[src/rtl/mult_arb_pkg.sv]
// Shared types and constants for arbitration in front of the pipelined multiplier.
package mult_arb_pkg;

    localparam int unsigned MULT_STAGES = 8;
    localparam int unsigned MULT_WIDTH  = 64;
    localparam int unsigned TAG_ID_W    = 3;
    localparam int unsigned MAX_REQ     = 1 << TAG_ID_W;

    // Owner of one in-flight multiply; id wide enough for up to eight requesters.
    typedef struct packed {
        logic                valid;
        logic [TAG_ID_W-1:0] id;
    } mult_tag_t;

    function automatic logic [MAX_REQ-1:0] onehot_of(input logic [TAG_ID_W-1:0] id);
        logic [MAX_REQ-1:0] vec;
        vec     = '0;
        vec[id] = 1'b1;
        return vec;
    endfunction

endpackage

[src/rtl/mult_share_arbiter_rr_arbiter.sv]
// Combinational round-robin arbiter: grants the first request at or after ptr, wrapping upward.
module rr_arbiter #(
    parameter int unsigned N = 4,
    localparam int unsigned IW = (N > 1) ? $clog2(N) : 1
) (
    input  logic [N-1:0]  req,
    input  logic [IW-1:0] ptr,
    output logic [N-1:0]  gnt,
    output logic [IW-1:0] gnt_id
);

    int   idx;
    logic found;

    always_comb begin
        gnt    = '0;
        gnt_id = '0;
        found  = 1'b0;
        idx    = 0;
        for (int off = 0; off < int'(N); off++) begin
            idx = int'(ptr) + off;
            if (idx >= int'(N)) begin
                idx = idx - int'(N);
            end
            if (!found && req[IW'(idx)]) begin
                found           = 1'b1;
                gnt[IW'(idx)]   = 1'b1;
                gnt_id          = IW'(idx);
            end
        end
    end

endmodule

[src/rtl/mult_share_arbiter.sv]
// Shares one pipelined multiplier among NUM_REQ requesters and routes each product back to its issuer.
module mult_share_arbiter
    import mult_arb_pkg::*;
#(
    parameter int unsigned NUM_REQ = 4,
    parameter int unsigned STAGES  = MULT_STAGES,
    parameter int unsigned WIDTH   = MULT_WIDTH
) (
    input  logic                     clock,
    input  logic                     reset,
    input  logic [NUM_REQ-1:0]       req,
    input  logic [NUM_REQ*WIDTH-1:0] req_mcand,
    input  logic [NUM_REQ*WIDTH-1:0] req_mplier,
    output logic [NUM_REQ-1:0]       gnt,
    output logic [NUM_REQ-1:0]       resp_valid,
    output logic [WIDTH-1:0]         resp_product,
    output logic                     mul_start,
    output logic [WIDTH-1:0]         mul_mcand,
    output logic [WIDTH-1:0]         mul_mplier,
    input  logic [WIDTH-1:0]         mul_product,
    input  logic                     mul_done,
    output logic                     busy,
    output logic                     tag_error
);

    localparam int unsigned IDW = (NUM_REQ > 1) ? $clog2(NUM_REQ) : 1;

    logic [IDW-1:0]     rr_ptr;
    logic [IDW-1:0]     gnt_id;
    logic [NUM_REQ-1:0] arb_req;
    logic [NUM_REQ-1:0] arb_gnt;
    mult_tag_t          tags [STAGES];
    mult_tag_t          tail;
    logic               tail_fire;
    logic               any_tag;

    // No grants while reset is held.
    assign arb_req = reset ? '0 : req;

    rr_arbiter #(.N(NUM_REQ)) u_rr (
        .req    (arb_req),
        .ptr    (rr_ptr),
        .gnt    (arb_gnt),
        .gnt_id (gnt_id)
    );

    assign gnt       = arb_gnt;
    assign mul_start = |arb_gnt;

    // Operand mux; zero when nothing is granted.
    always_comb begin
        mul_mcand  = '0;
        mul_mplier = '0;
        for (int i = 0; i < int'(NUM_REQ); i++) begin
            if (arb_gnt[i]) begin
                mul_mcand  = req_mcand[i*WIDTH +: WIDTH];
                mul_mplier = req_mplier[i*WIDTH +: WIDTH];
            end
        end
    end

    always_ff @(posedge clock) begin
        if (reset) begin
            rr_ptr <= '0;
        end else if (mul_start) begin
            rr_ptr <= (gnt_id == IDW'(NUM_REQ - 1)) ? '0 : gnt_id + IDW'(1);
        end
    end

    // Owner tags travel alongside the multiplier so the tail lines up with mul_done.
    always_ff @(posedge clock) begin
        if (reset) begin
            for (int k = 0; k < int'(STAGES); k++) begin
                tags[k] <= '0;
            end
        end else begin
            tags[0] <= '{valid: mul_start, id: TAG_ID_W'(gnt_id)};
            for (int k = 1; k < int'(STAGES); k++) begin
                tags[k] <= tags[k-1];
            end
        end
    end

    assign tail      = tags[STAGES-1];
    assign tail_fire = !reset && tail.valid && mul_done;

    always_comb begin
        resp_valid = '0;
        for (int i = 0; i < int'(NUM_REQ); i++) begin
            resp_valid[i] = tail_fire && (tail.id == TAG_ID_W'(i));
        end
    end

    assign resp_product = mul_product;

    always_ff @(posedge clock) begin
        if (reset) begin
            tag_error <= 1'b0;
        end else if (mul_done != tail.valid) begin
            tag_error <= 1'b1;
        end
    end

    always_comb begin
        any_tag = 1'b0;
        for (int k = 0; k < int'(STAGES); k++) begin
            any_tag = any_tag | tags[k].valid;
        end
    end

    assign busy = (|req) | any_tag;

endmodule

[config.mk]
export PLATFORM = asap7
export DESIGN_NAME = mult_share_arbiter
export DESIGN_NICKNAME = d
export VERILOG_FILES = /design/src/rtl/mult_arb_pkg.sv /design/src/rtl/mult_share_arbiter_rr_arbiter.sv /design/src/rtl/mult_share_arbiter.sv
export SDC_FILE = /design/constraint.sdc
export NUM_CORES = 1
export LEC_CHECK = 0
export ABC_CLOCK_PERIOD_IN_PS = 350
export BUFFER_PORTS_ARGS = -buffer_cell BUFx2_ASAP7_75t_R
export CAP_MARGIN = 20
export CELL_PAD_IN_SITES_DETAIL_PLACEMENT = 1
export CELL_PAD_IN_SITES_GLOBAL_PLACEMENT = 2
export CORE_AREA = 1 1 25.6 25.8
export CORNER = BC
export CTS_CLUSTER_SIZE = 40
export DETAILED_ROUTE_END_ITERATION = 10
export DIE_AREA = 0 0 26.6 26.8
export PLACE_DENSITY_LB_ADDON = 0.1
export SLEW_MARGIN = 5
export SYNTH_ARGS = -nofsm -noshare
export SYNTH_HDL_FRONTEND = slang
export SYNTH_SLANG_ARGS = --single-unit
[constraint.sdc]
# times in ps, capacitances in fF
create_clock -name clock -period 350 [get_ports clock]
set_clock_uncertainty 5 [all_clocks]
set_input_delay 87.5 -clock clock [delete_from_list [all_inputs] [get_ports clock]]
set_output_delay 87.5 -clock clock [all_outputs]
set_load 1 [all_outputs]
[Yosys cells after proc, flatten, opt, wreduce, memory -nomap -nowiden]
Memories as Yosys holds them, arrays and structs flattened.
Cells that the tools add are included.
Storage, ports and cells
  output and inout bits: 203
  input bits: 583
  logic and storage cells: 123
  memory bits (writable): 32
  register bits: 3
  memories kept: 1
Memory list
  tags: depth 8, bits a word 4, read ports 8, clocked after Yosys merged registers in 0, write ports 8, RTL line mult_share_arbiter.sv:32  | mult_tag_t tags [STAGES];
Cells by class
  eq/ne operators: 5
  reductions and logical operators: 20
  $lt $le $gt $ge: 12
  muxes and demuxes: 56
  add/sub/neg operators: 8
  bitwise logic cells: 19
Operators by type and width (number)
  $mux W64: 8
  $mux W4: 13
  $mux W1: 18
  $mux W2: 9
  $lt A2 B4 Y1 const B: 4
  $or A1 B1 Y1: 16
  $logic_and A1 B1 Y1: 13
  $or A4 B4 Y4: 3
  $ge A3 B3 Y1 const B: 3
  $bmux W1 S2: 4
  $demux W1 S2: 4
  $ge A2 B1 Y1 const B: 4
  $reduce_or A4 Y1: 2
  $sub A2 B1 Y2 const B: 4
  $add A2 B2 Y3 const B: 2
  $eq A3 B2 Y1 const B: 2
  $logic_not A1 Y1: 4
  $add A2 B1 Y3 const B: 1
  $eq A3 B1 Y1 const B: 1
  $ge A2 B3 Y1 const B: 1
  $logic_not A3 Y1: 1
  $add A2 B1 Y2 const B: 1
  $eq A2 B2 Y1 const B: 1
  $ne A1 B1 Y1: 1

[Longest topological paths before layout]
Gate-level depths: netlist of the first run.
  depth after elaboration: 19
  gate-level depth with buffers: 8
  mapped depth without buffers: 5

[Hierarchy]
From an unflattened synthesis of the first run, not the netlist that was laid out.
Unflattened totals
  cell total of the unflattened synthesis: 1047
  area total of the unflattened synthesis: 101.652 µm²
Modules (own cells, without submodules)
  mult_share_arbiter: instances 1, sequential area each 7.873 µm², area an instance 99.188 µm², cells each 1021
  rr_arbiter: instances 1, sequential area each 0.000 µm², area an instance 2.464 µm², cells each 26

[Least setup slack after synthesis of the first run]
Ideal clock, no wire load.
  kind: input port to output port
  from: input reset
  to: output mul_mcand[10]
  path buffers: 3
  data required time: 257.5 ps
  path slack: 42.6 ps
  arrival: 214.9 ps
  stages on the path: 6
  cells stage by stage: BUFx2 OR5x1 OAI22x1 BUFx6f BUFx2 AO22x2
On the way
  cells in the longest elaborated chain, start to end: 18
  elaborated cells on any way between the ends: 33
  those cells by class: mux: 24; bitwise: 3; reduce/logical: 6
Ends and longest elaborated chain
  from (decl): RTL line mult_share_arbiter.sv:10  | input logic reset,
  $mux W4 (*): RTL line mult_share_arbiter.sv:38  | assign arb_req = reset ? '0 : req;
  $bmux W1 S2: RTL line mult_share_arbiter_rr_arbiter.sv:25  | if (!found && req[IW'(idx)]) begin
  $mux W1 (not written as such) (2 in a row): RTL line mult_share_arbiter_rr_arbiter.sv:25
  $mux W1: RTL line mult_share_arbiter_rr_arbiter.sv:25
  $logic_not A1 Y1: RTL line mult_share_arbiter_rr_arbiter.sv:25
  $logic_and A1 B1 Y1: RTL line mult_share_arbiter_rr_arbiter.sv:25
  $mux W1: RTL line mult_share_arbiter_rr_arbiter.sv:25
  $logic_not A1 Y1: RTL line mult_share_arbiter_rr_arbiter.sv:25
  $logic_and A1 B1 Y1: RTL line mult_share_arbiter_rr_arbiter.sv:25
  $mux W1: RTL line mult_share_arbiter_rr_arbiter.sv:25
  $logic_not A1 Y1: RTL line mult_share_arbiter_rr_arbiter.sv:25
  $logic_and A1 B1 Y1: RTL line mult_share_arbiter_rr_arbiter.sv:25
  $mux W4 (*): RTL line mult_share_arbiter_rr_arbiter.sv:25
  $mux W64 (3 in a row): RTL line mult_share_arbiter.sv:55  | if (arb_gnt[i]) begin
  $mux W64 (*): RTL line mult_share_arbiter.sv:55
  to (decl): RTL line mult_share_arbiter.sv:18  | output logic [WIDTH-1:0] mul_mcand,
Every way passes the cells marked *; elsewhere a longest branch is shown, timed or not. The select of a mux whose other input is x is not followed.

[Worst setup path after layout of the first run]
  from: input req[3]
  to: output mul_mplier[35]
On the way
  cells in the longest elaborated chain, start to end: 18
  elaborated cells on any way between the ends: 33
  those cells by class: mux: 24; bitwise: 3; reduce/logical: 6
Ends and longest elaborated chain
  from (decl): RTL line mult_share_arbiter.sv:11  | input logic [NUM_REQ-1:0] req,
  $mux W4 (*): RTL line mult_share_arbiter.sv:38
  $bmux W1 S2: RTL line mult_share_arbiter_rr_arbiter.sv:25
  $mux W1 (not written as such) (2 in a row): RTL line mult_share_arbiter_rr_arbiter.sv:25
  $mux W1: RTL line mult_share_arbiter_rr_arbiter.sv:25
  $logic_not A1 Y1: RTL line mult_share_arbiter_rr_arbiter.sv:25
  $logic_and A1 B1 Y1: RTL line mult_share_arbiter_rr_arbiter.sv:25
  $mux W1: RTL line mult_share_arbiter_rr_arbiter.sv:25
  $logic_not A1 Y1: RTL line mult_share_arbiter_rr_arbiter.sv:25
  $logic_and A1 B1 Y1: RTL line mult_share_arbiter_rr_arbiter.sv:25
  $mux W1: RTL line mult_share_arbiter_rr_arbiter.sv:25
  $logic_not A1 Y1: RTL line mult_share_arbiter_rr_arbiter.sv:25
  $logic_and A1 B1 Y1: RTL line mult_share_arbiter_rr_arbiter.sv:25
  $mux W4 (*): RTL line mult_share_arbiter_rr_arbiter.sv:25
  $mux W64 (3 in a row): RTL line mult_share_arbiter.sv:55
  $mux W64 (*): RTL line mult_share_arbiter.sv:55
  to (decl): RTL line mult_share_arbiter.sv:19  | output logic [WIDTH-1:0] mul_mplier,
Marked as above.

==> results of run 1 <==
==> sequential cells by signal, indices dropped and copies added (netlist names) <==
name,cells
rr_ptr,2
tag_error,1
tags,24
==> layout by cell type, fill, tap and decap left out, types with 5 or more instances in the layout <==
master,instances
DFFHQNx1,26
BUFx6f,11
AO22x1,58
BUFx3,28
OA21x2,7
BUFx2,393
INVx1,14
NOR2x1,24
OR3x1,9
AO22x2,70
AND3x1,6
BUFx12f,5
==> final cells by class <==
class / instances / area (um^2) / share of cell area
clock buffers: 4 / 0.758 / 0.0103
multi-input cells: 203 / 25.2 / 0.341
flip-flops and latches: 27 / 7.89 / 0.107
repair buffers: 437 / 34.0 / 0.460
inverters: 15 / 0.671 / 0.00907
tie cells: 2 / 0.0875 / 0.00118
well taps: 182 / 5.31 / 0.0718
==> per-layer routing <==
layer	part of all wire	global-route usage	routed length [um]
M7	0	0	0
M6	0.0064	0.00333	18
M5	0.12	0.0315	348
M4	0.23	0.0560	652
M3	0.33	0.0665	939
M2	0.30	0.0730	854
==> where the power goes <==
group          internal, mW  switching (mW)
Combinational         0.157          0.0965
Clock                0.0583          0.0379
Sequential            0.124         0.00330
==> final timing paths <==
| kind | startpoint | cells past startpoint | slack [ps] | endpoint |
|---|---|---|---|---|
| worst max register to register | rr_ptr[0] | 7 | 159 | rr_ptr[0] |
| worst min-delay path | tags[0][0] | 1 | 25 | tags[0][4] |
| worst max-delay path | req[3] | 8 | 5 | mul_mplier[35] |
| worst min register to register | tags[0][0] | 1 | 25 | tags[0][4] |
==> logic make-up after synthesis <==
family | Yosys count
AO/OA/AOI/OAI | 145
XOR/XNOR | 1
buffers and inverters | 115
flip-flops | 27
other | 1
AND/OR/NAND/NOR | 57
==> synthesized netlist by cell type, drive strengths merged, types with 2 or more instances <==
cell / number / area [um^2]
OA21: 7 / 0.714
OR5: 3 / 0.350
AOI211: 2 / 0.350
AND2: 3 / 0.262
OR2: 3 / 0.262
NAND2: 3 / 0.321
AO22: 128 / 17.7
OA211: 3 / 0.350
AND3: 6 / 0.525
DFFHQN: 27 / 7.87
AND4: 2 / 0.204
NOR2: 24 / 2.10
OR3: 9 / 0.787
OR4: 3 / 0.306
INV: 15 / 0.656
AO21: 2 / 0.175
BUF: 100 / 8.28
==> critical path, delay by kind of cell <==
kind / cells / cell delay, ps
AOI/OAI and AO/OA: 2 / 41
and+or+nand+nor: 3 / 60
buffers and inverters: 3 / 44
==> metrics by stage <==
stage               power, mW  cell area, um^2   util  setup TNS [ps]  cells
floorplan               0.258             42.0      -               0    347
global placement        0.380             71.7  0.119          -0.210    862
detailed placement      0.379             71.7  0.119           -5.08    862
CTS                     0.475             72.5  0.120               0    866
global route            0.498             74.0  0.123           -1.46    870
finish                  0.476             74.0  0.123               0    870
==> repair_timing <==
action	in CTS	in global routing
resized for setup	1	28
gates cloned	0	2
setup buffers	0	2
pin swaps	0	16
setup endpoints to repair	12	64
==> key figures, run 1 <==
Synth
  – Post-synthesis adder-cell area fraction: 0
  – Post-Syn Area: 42.0 um^2
  – Fraction of the mapped netlist area in compound gates: 0.470
  – Post-synthesis simple-gate area fraction: 0.125
  – Largest family of logic cells by synthesized area: compound AO/OA/AOI/OAI gates
  – Post-synthesis sequential area ratio: 0.188
  – Synthesized area per cell: 0.121 um^2
  – Synth Warn #: 1
  – Yosys reg bits: 27
  – Async set or reset register ratio after synthesis: 0
  – Post-synthesis xor/xnor area fraction: 0.00382
  – Unique masters post-synth: 28
  – Synth Flop Type: DFFHQNx1
  – Cells after Synth: around 350

Power
  – Max VDD drop: 2500 uV
  – Leakage power: about 43 nW
  – Power density cells: between 6000 and 7000 nW/um^2

Clock tree
  – Clock sink total: 27
  – Root buffer cell: BUFx8
  – Clock buffer depth: 2
  – CTS Buf Count: 3
  – CTS Hold Bufs: 0
  – CTS H-Tree Depth: 1
  – Clock network latency to the later pin of the worst-skew pair: about 36 ps
  – Clock transition at the registers of the reported paths: 16 ps
  – CTS tree: built

Detailed routing
  – Final wirelength: approximately 2800 um
  – Drt via density: ~5.9
  – Routed len/inst: roughly 3.2 um
  – Post-route ant nets: 0
  – DRC: 0
  – Number of DRC markers in iteration 0: 24
  – TritonRoute pass-1 iters: 3
  – Vias: slightly above 5000

GRT
  – Largest net degree at the start of global routing: 40
  – GRT Residual Overflow: 0
  – First-pass GRT wire length: 3810 um
  – Gr usage total: 0.0449
  – Vias in the first global route: 5359

STA
  – Relative slew slack: 0.808
  – Final hold viol count: 0
  – Peak Freq: between 2 and 3 GHz
  – RSZ-0062 raised after global routing: true
  – Hold WS: between 20 and 25 ps
  – Setup violators final: 0
  – Min Tclk post-route: approximately 350 ps
  – Slew @ Worst Pin: approximately 61 ps
  – Fin crit share: 0.986
  – Final Worst Setup Slack: 4.73 ps
  – Slew Viols, Final: 0

Critical path
  – Slowest CP cell: AO22x2
  – Crit. End Element: primary output
  – Worst EP required: 258 ps
  – CP Cell Sequence: BUFx3 > OR3x1 > OA21x2 > OR3x1 > NAND2x2 > BUFx6f > AO22x2 > BUFx2
  – CP Launch Type: input port
  – Worst path max stage delay: between 20 and 30 ps
  – CP arrival: roughly 250 ps
  – Most used cell, CP: OR3x1
  – CP Class: input port to primary output
  – CP Max Fanout: 39

Die
  – # IOs: 786
  – Chip height: 26.8 um
  – Initial Utilization: 0.0695
  – Die area: around 700 um^2
  – # rows: slightly above 90
  – Core ar.: 604 um^2
  – DIE WIDTH: about 27 um

Placed design
  – Port Buffers: about 400
  – Final HPWL DP: about 2500 um
  – RD Place Congestion: ~0.56
  – Pre-CTS setup slack: -1.65 ps

Outcome
  – Outcome: complete, no violations

Cells and area
  – Area grow syn2layout: 76.3%
  – Filler cells: between 2000 and 3000
  – Antenna fix cells: 0
  – Layout Nets: 1272
  – Share of cells above drive strength 1: 0.772

Min path
  – HP Class: flop to flop

Run
  – Max_cap viols: 0
No activity file was read; power rests on OpenSTA's default activity.
==> inputs of run 2 (changes only) <==
Settings changed: MAX_ROUTING_LAYER from default to M5.
==> run 2 against run 1 <==
Design area fell by 0.14%. Wire length grew 0.11%. Sequential share of layout area hardly changed. Register-to-register slack about the same. Die area unchanged. Cell count unchanged. Via count decreased by 0.72%. Sequential power about the same. Critical path type unchanged.
==> key figures, run 2 (synthesis gave the netlist of run 1 again) <==
Power
  – Leakage power: 42.5 nW (-0.43%)
  – Reg power frac: 0.267 (about the same)
  – Net Sw Frac: 0.289 (+0.000391)
  – Internal: 0.338 mW (-0.24%)
  – Clk pwr share: 0.202 (about the same)
  – Psw: 0.138 mW (about the same)
  – Logic pwr share: 0.531 (about the same)
  – Total power: 0.475 mW (-0.19%)
  – Max VDD drop: 2500 uV (about the same)
  – Power density cells: 6440 nW/um^2 (about the same)

Critical path
  – CP Launch Type: input port
  – Crit. End Element: primary output
  – Largest delay share family, worst path: simple AND/OR/NAND/NOR gates
  – CP Cell Sequence: BUFx2 > OR3x1 > OA21x2 > OR3x1 > NAND2x2 > BUFx6f > AO22x2 > BUFx2
  – Worst EP required: 258 ps (about the same)
  – Buffer and inverter count on the worst path: 3 (unchanged)
  – CP Class: input port to primary output
  – Worst path max stage delay: 30 ps (+2 ps)
  – CP arrival: 255 ps (+2 ps)
  – Slowest CP cell: AO22x2
  – CP Max Fanout: 39 (unchanged)
  – FF-to-FF setup slack: 157 ps (about the same)

Cells and area
  – Area grow syn2layout: 76.0%
  – Share of cells above drive strength 1: 0.770 (-0.00145)
  – Antenna fix cells: 0 (unchanged)
  – Max reg flops: 24 (unchanged)
  – Final Instance Area: 73.9 um^2 (-0.14%)
  – Most frequent cells in the layout: BUFx2, AO22x2, AO22x1
  – Layout Nets: 1272 (unchanged)
  – Commonest non-fill, non-tap cell in the layout: BUFx2
  – Filler cells: 2681 (+0.15%)
  – Most flop-heavy register: tags
  – Largest regs: tags (24), rr_ptr (2), tag_error (1)
  – Non-filler cells, final: 870 (unchanged)

Detailed routing
  – M4 wire len: 642 um (-1.5%)
  – DRC: 0 (unchanged)
  – Final wirelength: 2820 um (+0.11%)
  – Routed len/inst: 3.24 um (+0.11%)
  – Post-route ant nets: 0 (unchanged)
  – Number of DRC markers in iteration 0: 34 (+42%)
  – Vias: 5103 (-0.72%)
  – Top sig layer: M5
  – TritonRoute pass-1 iters: 4 (+1)
  – WL M3: 957 um (+1.9%)
  – M2 Wirelength: 887 um (+3.9%)
  – Drt via density: 5.87 (-0.72%)

Placed design
  – Final HPWL DP: 2530 um (unchanged)
  – Placed Cells incl. Taps: 862 (unchanged)
  – Port Buffers: 399 (unchanged)
  – RD Place Congestion: 0.627 (+11%)
  – Area after DPL: 71.7 um^2 (unchanged)

GRT
  – GRT Residual Overflow: 0 (unchanged)
  – Largest net degree at the start of global routing: 40 (unchanged)
  – Gr usage total: 0.0584 (+0.0134)
  – First-pass GRT wire length: 3770 um (-0.92%)
  – Vias in the first global route: 5432 (+1.4%)

Outcome
  – Outcome: complete, no violations

STA
  – Min Tclk post-route: 347 ps (+2.10 ps)
  – Slew Viols, Final: 0 (unchanged)
  – Slew @ Worst Pin: 61.4 ps (+0.109 ps)
  – RSZ-0062 raised after global routing: true
  – Peak Freq: 2.88 GHz (-0.60%)
  – Fin crit share: 0.992 (+0.00600)
  – Final hold viol count: 0 (unchanged)
  – Relative slew slack: 0.808 (about the same)
  – Setup violators final: 0 (unchanged)

Die
  – Initial Utilization: 0.0695 (unchanged)
  – Chip height: 26.8 um (unchanged)
  – Die area: 713 um^2 (unchanged)
  – # rows: 91 (unchanged)
  – # IOs: 786 (unchanged)
  – DIE WIDTH: 26.6 um (unchanged)
  – Core ar.: 604 um^2 (unchanged)

Clock tree
  – CTS H-Tree Depth: 1 (unchanged)
  – Clock buffer depth: 2 (unchanged)
  – Clock sink total: 27 (unchanged)
  – Clock network latency to the later pin of the worst-skew pair: 36 ps (about the same)
  – CTS Hold Bufs: 0 (unchanged)
  – Root buffer cell: BUFx8
  – CTS tree: built
  – Clock transition at the registers of the reported paths: 16 ps (about the same)
  – CTS Buf Count: 3 (unchanged)

Min path
  – HP Class: flop to flop

Run
  – Max_cap viols: 0 (unchanged)
-- run 2: cell types whose count changed in the layout (fill, tap and decap cells not counted) --
| cell | change |
|---|---|
| BUFx3 | -4 |
| DFFHQNx2 | -1 |
| BUFx6f | -1 |
| BUFx4f | +1 |
| BUFx2 | +4 |
| DFFHQNx1 | +1 |
-- run 2: final cells by class --
cell class,count,area [um^2],area share
Sequential cell,27,7.87,0.107
Inverter,15,0.671,0.00908
Timing Repair Buffer,437,33.9,0.459
Tie cell,2,0.0875,0.00118
Multi-Input combinational cell,203,25.2,0.342
Clock buffer,4,0.758,0.0103
Tap cell,182,5.31,0.0719
-- run 2: metrics by stage --
stage	TNS (ps)	worst slack, ps	utilization	hold slack (ps)
after floorplan	0	42.6	-	24.9
after global placement	-0.349	-0.245	0.119	25.0
after detailed placement	-5.83	-1.72	0.119	25.6
after global routing	-12.7	-1.79	0.122	26.4
after CTS	0	0.592	0.120	25.9
final	0	2.63	0.122	25.1
-- run 2: worst paths after layout --
kind,from,cells after the start,end
worst min register to register,tags[0][0],1,tags[0][4]
worst min-delay path,tags[0][0],1,tags[0][4]
worst max register to register,rr_ptr[0],7,rr_ptr[0]
worst max-delay path,req[3],8,mul_mplier[34]
-- run 2: power by group through the flow --
stage                     sequential (mW)  clock, mW  combinational (mW)
after floorplan                     0.130          0               0.128
after global placement              0.131          0               0.249
after detailed placement            0.131          0               0.248
after CTS                           0.127     0.0986               0.249
after global routing                0.127      0.102               0.268
final                               0.127     0.0959               0.253
-- run 2: timing repair --
item	in CTS	in global routing
pin swaps	0	8
setup buffers	0	2
setup endpoints to repair	12	67
resized for setup	1	22
gates cloned	0	2
-- run 2: worst reg2reg max path, stage by stage, from the launching register on --
cell,delay (ps)
DFFHQNx1,52
OR3x1,27
OA21x2,13
OR3x1,25
NAND2x2,16
BUFx6f,17
BUFx3,16
OA21x2,16
-- run 2: per-layer routing --
metal  vias up  track usage
M4         291       0.0542
M5           0       0.0308
M3         519       0.0670
M1        1919            -
M2        2374       0.0763
M7           -            -
M6           0            -
==> inputs of run 3 (changes only) <==
Settings changed: PLACE_DENSITY from default to 0.66, PLACE_DENSITY_LB_ADDON 0.1 to default.
==> run 3 against run 2 <==
Sequential power barely moved. Design area decreased by 0.24%. Combinational power is essentially flat. Sequential share of layout area hardly changed. Die area did not move. Power up 4.8%. Worst setup slack improved by 1.7 ps. Clock-buffer cell count unchanged. Non-clock buffer count fell by 9.
==> key figures, run 3 (synthesis gave the netlist of run 1 again) <==
Outcome
  – Outcome: complete, no violations

Detailed routing
  – M4 wire len: 579 um (-9.8%)
  – WL M3: 983 um (+2.7%)
  – Vias: 5178 (+1.5%)
  – Number of DRC markers in iteration 0: 55 (+62%)
  – Post-route ant nets: 0 (unchanged)
  – Routed len/inst: 3.25 um (+0.26%)
  – TritonRoute pass-1 iters: 4 (unchanged)
  – M2 Wirelength: 911 um (+2.7%)
  – Drt via density: 6.01 (+2.5%)
  – DRC: 0 (unchanged)
  – Final wirelength: 2790 um (-0.78%)

Cells and area
  – Max reg flops: 24 (unchanged)
  – Most frequent cells in the layout: BUFx2, AO22x2, AO22x1
  – Final core occ: 0.122 (-0.000289)
  – Commonest non-fill, non-tap cell in the layout: BUFx2
  – Non-filler cells, final: 861 (-1.0%)
  – Largest regs: tags (24), rr_ptr (2), tag_error (1)
  – Area grow syn2layout: 75.6%
  – Antenna fix cells: 0 (unchanged)
  – Layout Nets: 1263 (-0.71%)
  – Share of cells above drive strength 1: 0.788 (+0.0176)
  – Most flop-heavy register: tags

Critical path
  – Largest delay share family, worst path: buffers and inverters
  – CP Cell Sequence: BUFx4f > AND2x4 > OR5x1 > OAI22x1 > BUFx6f > BUFx12f > AO22x2 > BUFx2
  – Worst EP required: 258 ps (about the same)
  – CP Class: input port to primary output
  – CP Launch Type: input port
  – CP arrival: 253 ps (-2 ps)
  – Crit. End Element: primary output
  – Slowest CP cell: OR5x1
  – Worst path max stage delay: 33 ps (+4 ps)
  – Buffer and inverter count on the worst path: 4 (+1)
  – CP Max Fanout: 34 (-13%)

Min path
  – HP Class: flop to flop

Die
  – Die area: 713 um^2 (unchanged)
  – Core ar.: 604 um^2 (unchanged)
  – # rows: 91 (unchanged)
  – # IOs: 786 (unchanged)
  – DIE WIDTH: 26.6 um (unchanged)
  – Initial Utilization: 0.0695 (unchanged)
  – Chip height: 26.8 um (unchanged)

STA
  – Relative slew slack: 0.720 (-0.0877)
  – Fin crit share: 0.987 (-0.00499)
  – Slew @ Worst Pin: 89.5 ps (+28.1 ps)
  – Min Tclk post-route: 346 ps (-1.75 ps)
  – Final hold viol count: 0 (unchanged)
  – RSZ-0062 raised after global routing: true
  – Setup violators final: 0 (unchanged)
  – Slew Viols, Final: 0 (unchanged)
  – Peak Freq: 2.89 GHz (+0.51%)

Power
  – Leakage power: 42.9 nW (+0.89%)
  – Power density cells: 6760 nW/um^2 (+5.1%)
  – Max VDD drop: 3420 uV (+37%)

Clock tree
  – Clock network latency to the later pin of the worst-skew pair: 35 ps (about the same)
  – CTS Hold Bufs: 0 (unchanged)
  – Root buffer cell: BUFx8
  – Clock sink total: 27 (unchanged)
  – CTS H-Tree Depth: 1 (unchanged)
  – CTS tree: built
  – Clock transition at the registers of the reported paths: 14 ps (-2 ps)
  – CTS Buf Count: 3 (unchanged)
  – Clock buffer depth: 2 (unchanged)

Placed design
  – Placed Cells incl. Taps: 851 (-1.3%)
  – RD Place Congestion: 0.666 (+6.2%)
  – Final HPWL DP: 2510 um (-0.79%)
  – Port Buffers: 399 (unchanged)

GRT
  – Largest net degree at the start of global routing: 45 (+13%)
  – Vias in the first global route: 5367 (-1.2%)
  – First-pass GRT wire length: 3740 um (-0.93%)
  – GRT Residual Overflow: 0 (unchanged)
  – Gr usage total: 0.0577 (-0.000683)

Run
  – Max_cap viols: 0 (unchanged)
run 3: cell types whose count changed in the layout (fill, tap and decap cells not counted):
cell      delta
AO22x1      -14
AO22x2      +14
BUFx12       -1
BUFx2       -18
BUFx24       +1
BUFx3       +10
BUFx6f       -1
DFFHQNx1     -1
DFFHQNx2     +1
INVx1        +1
INVx2        -1
run 3: path summary, 6_finish.rpt:
path,to,depth (start not counted),startpoint,slack (ps)
hold / removal,tags[1][4],1,tags[1][0],26
setup reg to reg,tags[0][3],6,rr_ptr[0],138
setup / recovery,mul_mplier[27],8,req[2],4
hold reg to reg,tags[1][4],1,tags[1][0],26
run 3: where the power goes:
part	switching, mW	internal (mW)	leakage (nW)
clock	0.0388	0.0771	0.913
sequential	0.00338	0.124	4.45
combinational	0.0987	0.157	37.5
total	0.141	0.358	42.9
run 3: layout make-up:
type,count,area [um^2]
tie,2,0.0875
tap,182,5.31
sequential,27,7.89
fill,2674,530
clock buffer,4,0.962
inverter,15,0.656
multi-input combinational,203,25.4
timing repair buffer,428,33.3
run 3: timing repair:
action | CTS | global route
setup buffers | 0 | 2
resized for setup | 16 | 46
hold endpoints to repair | 0 | 0
pin swaps | 15 | 21
endpoints found under the setup margin | 74 | 127
cloned | 0 | 4
run 3: metal layers:
| metal | share of wire | vias to the layer above | track usage |
|---|---|---|---|
| M2 | 0.33 | 2412 | 0.0796 |
| M7 | 0 | - | - |
| M6 | 0 | 0 | - |
| M4 | 0.21 | 324 | 0.0484 |
| M5 | 0.11 | 0 | 0.0276 |
| M3 | 0.35 | 541 | 0.0688 |
| M1 | - | 1901 | - |
run 3: metrics by stage:
stage	setup slack (ps)	total power, mW	TNS (ps)	instance area [um^2]	hold slack, ps
3_3_place_gp	-8.33	0.372	-117	70.5	25.3
4_1_cts	-3.29	0.492	-19.3	72.1	26.3
3_5_place_dp	-7.56	0.372	-193	70.5	25.6
2_1_floorplan	42.6	0.258	0	42.0	24.9
5_1_grt	-4.08	0.516	-28.0	73.7	27.6
6_report	4.38	0.498	0	73.7	25.5
run 3: worst reg2reg max path: stages, from the launching register on:
cell and delay (ps):
DFFHQNx2 53, AND2x4 22, OR5x1 34, OAI22x1 19, BUFx6f 22, BUFx12f 18, OR2x2 34
